`src/rtl/pipe_pkg.sv`:
```
// pipe_pkg -- shared pipeline constants and types for the hazard/stall logic.
//   T_W             width of Tuse/Tnew fields
//   TNEVER          Tuse value meaning "operand never read"
//   MULT_CYCLES_DEF default MDU occupancy for mult/multu
//   DIV_CYCLES_DEF  default MDU occupancy for div/divu
//   CNT_W           width of the MDU occupancy down-counter
//   md_state_t      MDU tracker FSM states
package pipe_pkg;

  localparam int T_W = 2;
  localparam logic [T_W-1:0] TNEVER = 2'd3;

  localparam int MULT_CYCLES_DEF = 5;
  localparam int DIV_CYCLES_DEF  = 10;
  localparam int CNT_W           = 4;

  typedef enum logic {
    IDLE = 1'b0,
    BUSY = 1'b1
  } md_state_t;

endpackage

```
`src/rtl/md_tracker.sv`:
```
// md_tracker -- tracks how long the multiply/divide unit stays occupied.
//   clk       clock, all state on posedge
//   reset     synchronous, active-high
//   start     one-cycle pulse: E-stage instruction launches the MDU
//   div       qualifies start: 1 = divide, 0 = multiply
//   busy      MDU occupied (includes the launch cycle itself)
//   state_dbg current FSM state, for observation only
module md_tracker
  import pipe_pkg::*;
#(
  parameter int MULT_CYCLES = MULT_CYCLES_DEF,
  parameter int DIV_CYCLES  = DIV_CYCLES_DEF
) (
  input  logic      clk,
  input  logic      reset,
  input  logic      start,
  input  logic      div,
  output logic      busy,
  output md_state_t state_dbg
);

  localparam logic [CNT_W-1:0] MULT_LOAD = CNT_W'(MULT_CYCLES - 1);
  localparam logic [CNT_W-1:0] DIV_LOAD  = CNT_W'(DIV_CYCLES - 1);

  md_state_t        state, state_next;
  logic [CNT_W-1:0] cnt, cnt_next;
  logic [CNT_W-1:0] load;

  assign load = div ? DIV_LOAD : MULT_LOAD;

  always_ff @(posedge clk) begin
    if (reset) begin
      state <= IDLE;
      cnt   <= '0;
    end else begin
      state <= state_next;
      cnt   <= cnt_next;
    end
  end

  // cnt holds the number of BUSY cycles still to come after the current one.
  // The launch cycle is covered by start itself, so an N-cycle operation
  // spends N-1 cycles in BUSY and leaves on the edge where cnt reaches 0.
  // A start while already BUSY simply restarts the occupancy window.
  always_comb begin
    state_next = state;
    cnt_next   = cnt;
    if (start) begin
      cnt_next   = load;
      state_next = (load == '0) ? IDLE : BUSY;
    end else if (state == BUSY) begin
      cnt_next = (cnt == '0) ? '0 : cnt - 1'b1;
      if (cnt <= 1) state_next = IDLE;
    end
  end

  assign busy      = ~reset & ((state == BUSY) | start);
  assign state_dbg = state;

endmodule

```
`src/rtl/stall_ctrl.sv`:
```
// stall_ctrl -- D-stage stall decision for the 5-stage pipeline.
//   clk, reset            clock; synchronous active-high reset
//   d_rs, d_rt            D-stage source register numbers
//   d_tuse_rs, d_tuse_rt  cycles until D needs rs/rt (TNEVER = unused)
//   d_is_md               D instr is mult/div/mfhi/mflo/mthi/mtlo
//   e_wa, m_wa            destination register in E/M (0 = none)
//   e_tnew, m_tnew        cycles until E/M result can be forwarded
//   e_md_start, e_md_div  E instr launches the MDU (div=1: divide)
//   f_en, d_en            PC and F/D register enables (low while stalling)
//   e_flush               bubble into D/E while stalling
//   md_busy               MDU occupied
//   stall_cnt             saturating count of stalled cycles since reset
//   md_state              MDU tracker state, for observation only
module stall_ctrl
  import pipe_pkg::*;
#(
  parameter int MULT_CYCLES = MULT_CYCLES_DEF,
  parameter int DIV_CYCLES  = DIV_CYCLES_DEF
) (
  input  logic           clk,
  input  logic           reset,
  input  logic [4:0]     d_rs,
  input  logic [4:0]     d_rt,
  input  logic [T_W-1:0] d_tuse_rs,
  input  logic [T_W-1:0] d_tuse_rt,
  input  logic           d_is_md,
  input  logic [4:0]     e_wa,
  input  logic [4:0]     m_wa,
  input  logic [T_W-1:0] e_tnew,
  input  logic [T_W-1:0] m_tnew,
  input  logic           e_md_start,
  input  logic           e_md_div,
  output logic           f_en,
  output logic           d_en,
  output logic           e_flush,
  output logic           md_busy,
  output logic [31:0]    stall_cnt,
  output md_state_t      md_state
);

  logic stall_rs, stall_rt, stall_md, stall;

  md_tracker #(
    .MULT_CYCLES(MULT_CYCLES),
    .DIV_CYCLES (DIV_CYCLES)
  ) u_md_tracker (
    .clk      (clk),
    .reset    (reset),
    .start    (e_md_start),
    .div      (e_md_div),
    .busy     (md_busy),
    .state_dbg(md_state)
  );

  // A producer blocks the consumer only if its result arrives later than
  // the consumer needs it. $0 is hardwired, so it never creates a hazard.
  assign stall_rs = (d_rs != 5'd0) &&
                    (((d_rs == e_wa) && (d_tuse_rs < e_tnew)) ||
                     ((d_rs == m_wa) && (d_tuse_rs < m_tnew)));
  assign stall_rt = (d_rt != 5'd0) &&
                    (((d_rt == e_wa) && (d_tuse_rt < e_tnew)) ||
                     ((d_rt == m_wa) && (d_tuse_rt < m_tnew)));
  assign stall_md = d_is_md & md_busy;

  assign stall   = ~reset & (stall_rs | stall_rt | stall_md);
  assign f_en    = ~stall;
  assign d_en    = ~stall;
  assign e_flush = stall;

  always_ff @(posedge clk) begin
    if (reset) begin
      stall_cnt <= '0;
    end else if (stall && (stall_cnt != 32'hFFFF_FFFF)) begin
      stall_cnt <= stall_cnt + 32'd1;
    end
  end

endmodule

```
`config.mk`:
```
export PLATFORM = asap7
export DESIGN_NAME = stall_ctrl
export DESIGN_NICKNAME = d
export VERILOG_FILES = /design/src/rtl/pipe_pkg.sv /design/src/rtl/md_tracker.sv /design/src/rtl/stall_ctrl.sv
export SDC_FILE = /design/constraint.sdc
export NUM_CORES = 1
export LEC_CHECK = 0
export BUFFER_PORTS_ARGS = -buffer_cell BUFx2_ASAP7_75t_R
export CELL_PAD_IN_SITES_DETAIL_PLACEMENT = 0
export CELL_PAD_IN_SITES_GLOBAL_PLACEMENT = 1
export CORE_MARGIN = 1
export CORE_UTILIZATION = 46
export CORNER = BC
export CTS_BUF_LIST = BUFx8_ASAP7_75t_R
export CTS_CLUSTER_DIAMETER = 5
export DETAILED_ROUTE_END_ITERATION = 8
export PLACE_DENSITY_LB_ADDON = 0.1
export SLEW_MARGIN = 0
export SYNTH_ARGS = -nofsm -noshare
export SYNTH_HDL_FRONTEND = slang
export SYNTH_HIERARCHICAL = 1
export SYNTH_MINIMUM_KEEP_SIZE = 0
export SYNTH_SLANG_ARGS = --single-unit
```
`constraint.sdc`:
```
# times in ps, capacitances in fF
create_clock -name clk -period 400 [get_ports clk]
set_input_delay 40 -clock clk [delete_from_list [all_inputs] [get_ports clk]]
set_output_delay 40 -clock clk [all_outputs]
set_load 1 [all_outputs]
```
# --- After elaboration in Yosys (flattened, before gate mapping) ---
# Index checks and enable logic that the tools add are counted.
totals:
  reg_bits: 37
  in_bits: 33
  wordCells: 45
classes:
  add_sub_neg: 2
  magnitude_cmp: 5
  n_eq_ne: 5
  n_mux: 8
  bitwise_logic: 8
  n_reduce_logical: 14
ops:
  columns: ["op", "count"]
  rows:
  - ["$add 32x1->32 const B", 1]
  - ["$ne 32x32->1 const B", 1]
  - ["$eq 5x5->1", 4]
  - ["$mux 4", 4]
  - ["$reduce_bool 5->1", 2]
  - ["$logic_not 4->1", 2]
  - ["$lt 2x2->1", 4]
  - ["$logic_and 1x1->1", 7]
  - ["$le 4x1->1 const B", 1]
  - ["$mux 1", 4]
  - ["$sub 4x1->4 const B", 1]
  - ["$and 1x1->1", 3]
  - ["$or 1x1->1", 3]
  - ["$logic_or 1x1->1", 2]
  - ["$not 1->1", 2]
  - ["$reduce_bool 2->1", 1]

# --- Longest topological paths before layout ---
# Gate-level depths: netlist of run 1.
depth:
  ltp_word: 8
  ltp_mapped: 10

# --- Cells and area by module ---
# The synthesis of run 1 kept the hierarchy.
by_module_without_submodules:
  columns: ["module", "instances", "cells_per_inst", "area_per_inst_um2", "seq_area_each_um2"]
  rows:
  - ["stall_ctrl", 1, 266, 32.368, 9.331]
  - ["md_tracker", 1, 29, 4.068, 1.458]

# --- Least setup slack after synthesis of run 1 ---
# OpenSTA, ideal clock, no wires.
synth_timing:
  kind: "reg-to-reg"
  from: "reg stall_cnt[1]"
  to: "reg stall_cnt[27]"
  setup_ps: 15.2
  arrival_time_ps: 250.1
  required_ps: 384.8
  slack_ps: 134.6
  path_stages_with_launch: 9
  n_path_buf: 1
  period_less_slack_ps: 265.4
  cell_sequence: "DFFHQNx1 OR4x2 OR5x1 BUFx6f OR2x6 OR4x1 OR4x1 OAI21x1 AND3x2"
synth_between:
  elab_chain_len: 2
  elab_cells_between_ends: 3
synth_rtl:
  columns: ["element", "line", "rtl"]
  rows:
  - ["start: declaration", "stall_ctrl.sv:37", "output logic [31:0] stall_cnt,"]
  - ["start signal: assignment", "stall_ctrl.sv:74", "stall_cnt <= stall_cnt + 32'd1;"]
  - ["parallel branches: the longest is 2 deep, another holds $add 32x1->32", null, null]
# Parallel ways; which one is timed is not known.
# A chain may end at the register's enable or synchronous reset.

# --- Worst setup path after layout of run 1 ---
layout_timing:
  from: "reg stall_cnt[1]"
  to: "reg stall_cnt[26]"
# The elaborated chain is that of the path after synthesis.

==> flow_metrics.env, run 1 <==
export IMPL_rsz0062_at_grt="no"
export IMPL_synth_comb_area_leader="simple AND/OR/NAND/NOR gates"
export IMPL_yosysWarnings=33
export IMPL_syn2layout_area_growth_pct=20.0
export IMPL_die_y_um=10.9
export IMPL_period_share=0.734
export IMPL_io_buffers=69
export IMPL_synthSimpleGateAreaFrac=0.285
export IMPL_maxSlewViolCount=0
export IMPL_cts_hold_buf=0
export IMPL_p_comb_frac=0.178
export IMPL_ios=70
export IMPL_routed_wl_um=742
export IMPL_async_flop_share=0
export IMPL_netlist_instances=295
export IMPL_fmax_mhz=3410
export IMPL_wl_per_cell_um=1.74
export IMPL_setup_ws_ps=106
export IMPL_m2Wirelength_um=304
export IMPL_dr_wl_m3_um=343
export IMPL_cpPeakStageDelay_ps=57
export IMPL_ys_types=42
export IMPL_setup_viol=0
export IMPL_tightestPinTransition_ps=156
export IMPL_multiInputGateArea_um2=22.4
export IMPL_slew_headroom=0.511
export IMPL_dr_first_iter_drc_count=41
export IMPL_hpwlAfterDp_um=583
export IMPL_grt_pass1_wl_um=1230
export IMPL_period_needed_ps=294
export IMPL_synth_seq_cells=37
export IMPL_p_int_mw=0.241
export IMPL_place_gp_congestion=0.538
export IMPL_p_sw_frac=0.248
export IMPL_drive_gt1_frac=0.412
export IMPL_synthAdderAreaFrac=0.00720
export IMPL_viasPerCell=6.69
export IMPL_cap_violations=0
export IMPL_powerDensity_nw_per_um2=7340
export IMPL_cts_root_buffer="BUFx8"
export IMPL_grt_pass1_vias=2759
export IMPL_synth_xor_area_share=0.0972
export IMPL_numCtsBuffers=5
export IMPL_track_usage=0.0776
export IMPL_vias=2850
export IMPL_arrival_ps=323
export IMPL_status="completed"
export IMPL_clock_path_buffers=2
export IMPL_clock_sinks=37
export IMPL_synth_ff_type="DFFHQNx1"
export IMPL_dp_cells=419
export IMPL_rows=32
export IMPL_clk_pin_slew_ps=13
export IMPL_avgSynthCellArea_um2=0.124
export IMPL_clkPwrFrac=0.373
export IMPL_finalHoldViolations=0
export IMPL_register_area_um2=10.8
export IMPL_syn_nets=328
export IMPL_final_cells=426
export IMPL_wl_m4_um=68
export IMPL_drc=0
export IMPL_insertion_delay_ps=37
export IMPL_die_x_um=10.9
export IMPL_syn_cell_area_um2=36.4
export IMPL_postCtsSetupRepairBufs=0
export IMPL_crit_slowest_cell="NOR3x1"
export IMPL_switchingPower_mw=0.0796
export IMPL_hold_class="input port to register"
export IMPL_cts_htree_levels=2
export IMPL_place_ws_ps=104
export IMPL_antenna_cells=0
export IMPL_ant_nets=0
export IMPL_fp_coreArea_um2=76.5
export IMPL_setup_tns_ps=0
export IMPL_power_leakage_nw=27.4
export IMPL_clock_skew_ps=2.45
export IMPL_crit_path_cell_trace="OR4x2 -> OR5x1 -> NOR3x1 -> OR4x1 -> OR4x1 -> OA21x2 -> OA21x2"
export IMPL_crit_path_end_kind="register"
export IMPL_path_max_fanout=18
export IMPL_yosysSeqAreaShare=0.296
export IMPL_seq_power_share=0.449
export IMPL_start_util=0.476
export IMPL_synth_compound_area_frac=0.226
export IMPL_required_ps=429
export IMPL_grt_overflow=0
export IMPL_power_mw=0.321
export IMPL_cts_tree="built"
export IMPL_critPathKind="register to register"
export IMPL_n_fill_cell=440
export IMPL_grt_max_degree=27
export IMPL_drtPass1Iterations=3
export IMPL_vdd_drop_max_mv=2.17
export IMPL_nets=395
export IMPL_worstSetupStartpointType="register"
export IMPL_post_cts_resized=0
export IMPL_die_area_um2=119
## cell type report
type,count,area share
Clock buffer,6,0.0240
Timing Repair Buffer,73,0.123
Tap cell,64,0.0427
Inverter,47,0.0487
Clock inverter,1,0.00200
Sequential cell,37,0.247
Multi-Input combinational cell,198,0.513
## state kept, by name, summed over array words and instances (netlist names)
register                flops
stall_cnt                  32
u_md_tracker/cnt            4
u_md_tracker/state_dbg      1
## path summary, 6_finish.rpt
| path | from | depth (start not counted) | to | slack, ps |
|---|---|---|---|---|
| min reg2reg | stall_cnt[5] | 1 | stall_cnt[5] | 37 |
| max reg2reg | stall_cnt[1] | 7 | stall_cnt[26] | 106 |
| max | stall_cnt[1] | 7 | stall_cnt[26] | 106 |
| min | reset | 3 | u_md_tracker/cnt[0] | 25 |
## critical path, delay by kind of cell, from the launching register on
family,cells,cell delay [ps]
simple gates,5,200
compound gates,2,33
flops,1,50
## routing by layer
metal,vias to the layer above,global-route usage,share of wire
M5,0,0.0247,0.034
M2,1513,0.175,0.41
M4,33,0.0334,0.092
M7,-,0,0
M1,1169,-,-
M6,0,0,0
M3,135,0.146,0.46
## cell usage in the layout (no fill, tap or decap), types with 10 or more instances in the layout
master	instances
OR4x1	18
AOI21x1	10
OA21x2	21
AND3x1	21
BUFx2	69
INVx1	45
DFFHQNx1	37
NOR2x1	10
OR3x1	19
AO21x1	13
XNOR2x2	21
## power groups by stage
stage	Sequential (mW)	Clock (mW)	Combinational (mW)
finish	0.144	0.120	0.0569
global route	0.144	0.125	0.0595
CTS	0.144	0.122	0.0573
detailed placement	0.148	0	0.0573
global placement	0.148	0	0.0570
floorplan	0.148	0	0.0425
## per-stage QoR
| stage | cell area, um2 | hold slack (ps) | util |
|---|---|---|---|
| CTS | 43.7 | 25.2 | 0.571 |
| finish | 43.7 | 25.5 | 0.571 |
| global route | 43.7 | 26.0 | 0.571 |
| floorplan | 36.4 | 34.7 | - |
| detailed placement | 42.6 | 36.8 | 0.556 |
| global placement | 42.6 | 36.3 | 0.556 |
## cells by family (layout without fill, tap and decap cells)
kind of cell | Yosys count | count (layout)
xor gates and xnor gates | 22 | 22
AOI/OAI and AO/OA | 69 | 69
adders and majority gates | 2 | 2
DFF | 37 | 37
and+or+nand+nor | 105 | 105
buffers and inverters | 60 | 127
## synthesized netlist by cell type (2+ instances only)
library cell	number	area, um2
INVx1	45	1.97
DFFHQNx1	37	10.8
AND3x1	21	1.84
OA21x2	21	2.14
XNOR2x2	21	3.37
OR3x1	19	1.66
OR4x1	18	1.84
AO21x1	13	1.14
AOI21x1	10	1.17
BUFx2	10	0.729
NOR2x1	10	0.875
AND2x2	7	0.612
AO22x1	6	0.787
AND5x1	5	0.583
AOI211x1	5	0.875
NAND2x1	5	0.437
OR5x1	4	0.467
NOR3x1	3	0.481
OAI21x1	3	0.350
OR2x2	3	0.262
AND2x4	2	0.292
AND4x2	2	0.233
AO32x1	2	0.233
AOI221x1	2	0.408
BUFx6f	2	0.292
MAJx2	2	0.262
OA211x2	2	0.233
Note: power is estimated with default switching activity, not from simulation.
==> inputs of run 2 (changes only) <==
--- a/config.mk
+++ b/config.mk
@@ -9,7 +9,7 @@
 export CELL_PAD_IN_SITES_DETAIL_PLACEMENT = 0
 export CELL_PAD_IN_SITES_GLOBAL_PLACEMENT = 1
 export CORE_MARGIN = 1
-export CORE_UTILIZATION = 46
+export CORE_UTILIZATION = 39
 export CORNER = BC
 export CTS_BUF_LIST = BUFx8_ASAP7_75t_R
 export CTS_CLUSTER_DIAMETER = 5
==> constraint.sdc (replaced) <==
# times in ps, capacitances in fF
create_clock -name clk -period 264 [get_ports clk]
set_input_delay 26.4 -clock clk [delete_from_list [all_inputs] [get_ports clk]]
set_output_delay 26.4 -clock clk [all_outputs]
set_load 1 [all_outputs]
==> run 2 against run 1 <==
  * Clock power rose by 51%
  * Non-clock buffer count rose by 19
  * Total power rose by 52%
  * Final cell count rose by 6.1%
  * Sequential share of layout area fell by 1.0 points
  * Critical endpoint is now stall_cnt[27]
  * Register-to-register slack got worse by 95 ps
  * Highest routed layer unchanged
  * First-iteration DRC count rose by 27%
  * Global-route usage fell by 0.42 points
  * Wire length rose by 6.5%
  * Critical path type unchanged
  * Combinational power rose by 57%
  * Clock-buffer cell count did not move
==> flow_metrics.env, run 2 (synthesis results as in run 1) <==
export IMPL_required_ps=293
export IMPL_drc=0
export IMPL_routed_wl_um=790
export IMPL_cts_tree="built"
export IMPL_numCtsBuffers=5
export IMPL_slew_headroom=0.803
export IMPL_hold_class="input port to register"
export IMPL_final_cells=452
export IMPL_drtPass1Iterations=3
export IMPL_cp_num_buf_inv=0
export IMPL_critPathKind="register to register"
export IMPL_design_area_um2=45.6
export IMPL_vias=2906
export IMPL_crit_path_cell_trace="OR4x1 -> OR5x1 -> OR2x6 -> OR4x1 -> OR4x1 -> OAI21x1 -> AND3x2"
export IMPL_die_area_um2=136
export IMPL_rsz0062_at_grt="no"
export IMPL_place_gp_congestion=0.529
export IMPL_fp_coreArea_um2=90.8
export IMPL_final_common_cell="BUFx2"
export IMPL_clock_skew_ps=2.59
export IMPL_cp_common_cell="OR4x1"
export IMPL_syn2layout_area_growth_pct=25.1
export IMPL_crit_path_end_kind="register"
export IMPL_holdWs_ps=12.4
export IMPL_wl_m4_um=68
export IMPL_cts_hold_buf=0
export IMPL_cts_root_buffer="BUFx8"
export IMPL_path_max_fanout=7
export IMPL_ios=70
export IMPL_setup_viol=0
export IMPL_worstSetupStartpointType="register"
export IMPL_crit_slowest_cell="OR5x1"
export IMPL_placed_area_um2=44.4
export IMPL_cap_violations=0
export IMPL_n_fill_cell=532
export IMPL_dr_first_iter_drc_count=52
export IMPL_hpwlAfterDp_um=644
export IMPL_clock_sinks=37
export IMPL_grt_pass1_wl_um=1310
export IMPL_insertion_delay_ps=37
export IMPL_vdd_drop_max_mv=3.21
export IMPL_dr_wl_m3_um=380
export IMPL_dp_cells=444
export IMPL_clock_path_buffers=2
export IMPL_die_y_um=11.7
export IMPL_drive_gt1_frac=0.440
export IMPL_viasPerCell=6.43
export IMPL_arrival_ps=281
export IMPL_track_usage=0.0734
export IMPL_nets=414
export IMPL_fmax_mhz=3970
export IMPL_power_leakage_nw=30.2
export IMPL_grt_max_degree=26
export IMPL_period_needed_ps=252
export IMPL_m2Wirelength_um=313
export IMPL_critical_path_top_delay_family="simple AND/OR/NAND/NOR gates"
export IMPL_post_cts_resized=0
export IMPL_grt_overflow=0
export IMPL_setup_tns_ps=0
export IMPL_largest_reg_flops=32
export IMPL_wl_per_cell_um=1.75
export IMPL_rows=35
export IMPL_die_x_um=11.7
export IMPL_cts_htree_levels=2
export IMPL_cpPeakStageDelay_ps=48
export IMPL_period_share=0.955
export IMPL_antenna_cells=0
export IMPL_regMostFlops="stall_cnt"
export IMPL_clk_pin_slew_ps=12
export IMPL_postCtsSetupRepairBufs=0
export IMPL_status="completed"
export IMPL_io_buffers=69
export IMPL_grt_pass1_vias=3001
export IMPL_finalHoldViolations=0
export IMPL_final_cell_mix="BUFx2 (69), INVx1 (46), DFFHQNx1 (37)"
export IMPL_final_util=0.502
export IMPL_start_util=0.401
export IMPL_powerDensity_nw_per_um2=10700
export IMPL_maxSlewViolCount=0
export IMPL_ant_nets=0
export IMPL_tightestPinTransition_ps=63.2
==> run 2: cell count changes in the layout (fill, tap and decap cells not counted), sizes merged <==
cell / before / now
INV: 48 / 49
BUF: 79 / 98
==> run 2: worst min-delay path, cell delays in order <==
cell and delay, ps:
BUFx2 12, INVx1 6, AOI22x1 8, AOI21x1 7
==> run 2: final timing paths <==
check | endpoint | depth (start not counted) | slack (ps) | startpoint
min reg2reg | stall_cnt[5] | 1 | 37 | stall_cnt[5]
min | u_md_tracker/cnt[2] | 4 | 12 | e_md_div
max reg2reg | stall_cnt[27] | 7 | 12 | stall_cnt[14]
max | stall_cnt[27] | 7 | 12 | stall_cnt[14]
==> run 2: layout make-up <==
| type | count | area, um2 | area share |
|---|---|---|---|
| Inverter | 47 | 2.13 | 0.0467 |
| Sequential cell | 37 | 10.8 | 0.237 |
| Timing Repair Buffer | 92 | 7.04 | 0.155 |
| Tap cell | 70 | 2.04 | 0.0448 |
| Clock buffer | 6 | 1.05 | 0.0230 |
| Clock inverter | 2 | 0.117 | 0.00256 |
| Multi-Input combinational cell | 198 | 22.4 | 0.492 |
==> run 2: stage by stage <==
step	setup slack, ps	power, mW
floorplan	1.70	0.289
global placement	9.71	0.314
detailed placement	7.65	0.314
CTS	12.1	0.492
global route	5.82	0.500
finish	11.9	0.488
==> run 2: power breakdown <==
group / switching [mW] / leakage [nW] / internal, mW
clock: 0.0760 / 0.978 / 0.105
sequential: 0.00266 / 6.09 / 0.215
combinational: 0.0424 / 23.1 / 0.0469
total: 0.121 / 30.2 / 0.367
==> run 2: per-layer routing <==
layer,GRT usage,share of wire,vias to the layer above
M7,0,0,-
M6,0,0,0
M2,0.153,0.40,1524
M5,0.0223,0.035,0
M4,0.0328,0.086,40
M3,0.149,0.48,135
M1,-,-,1207
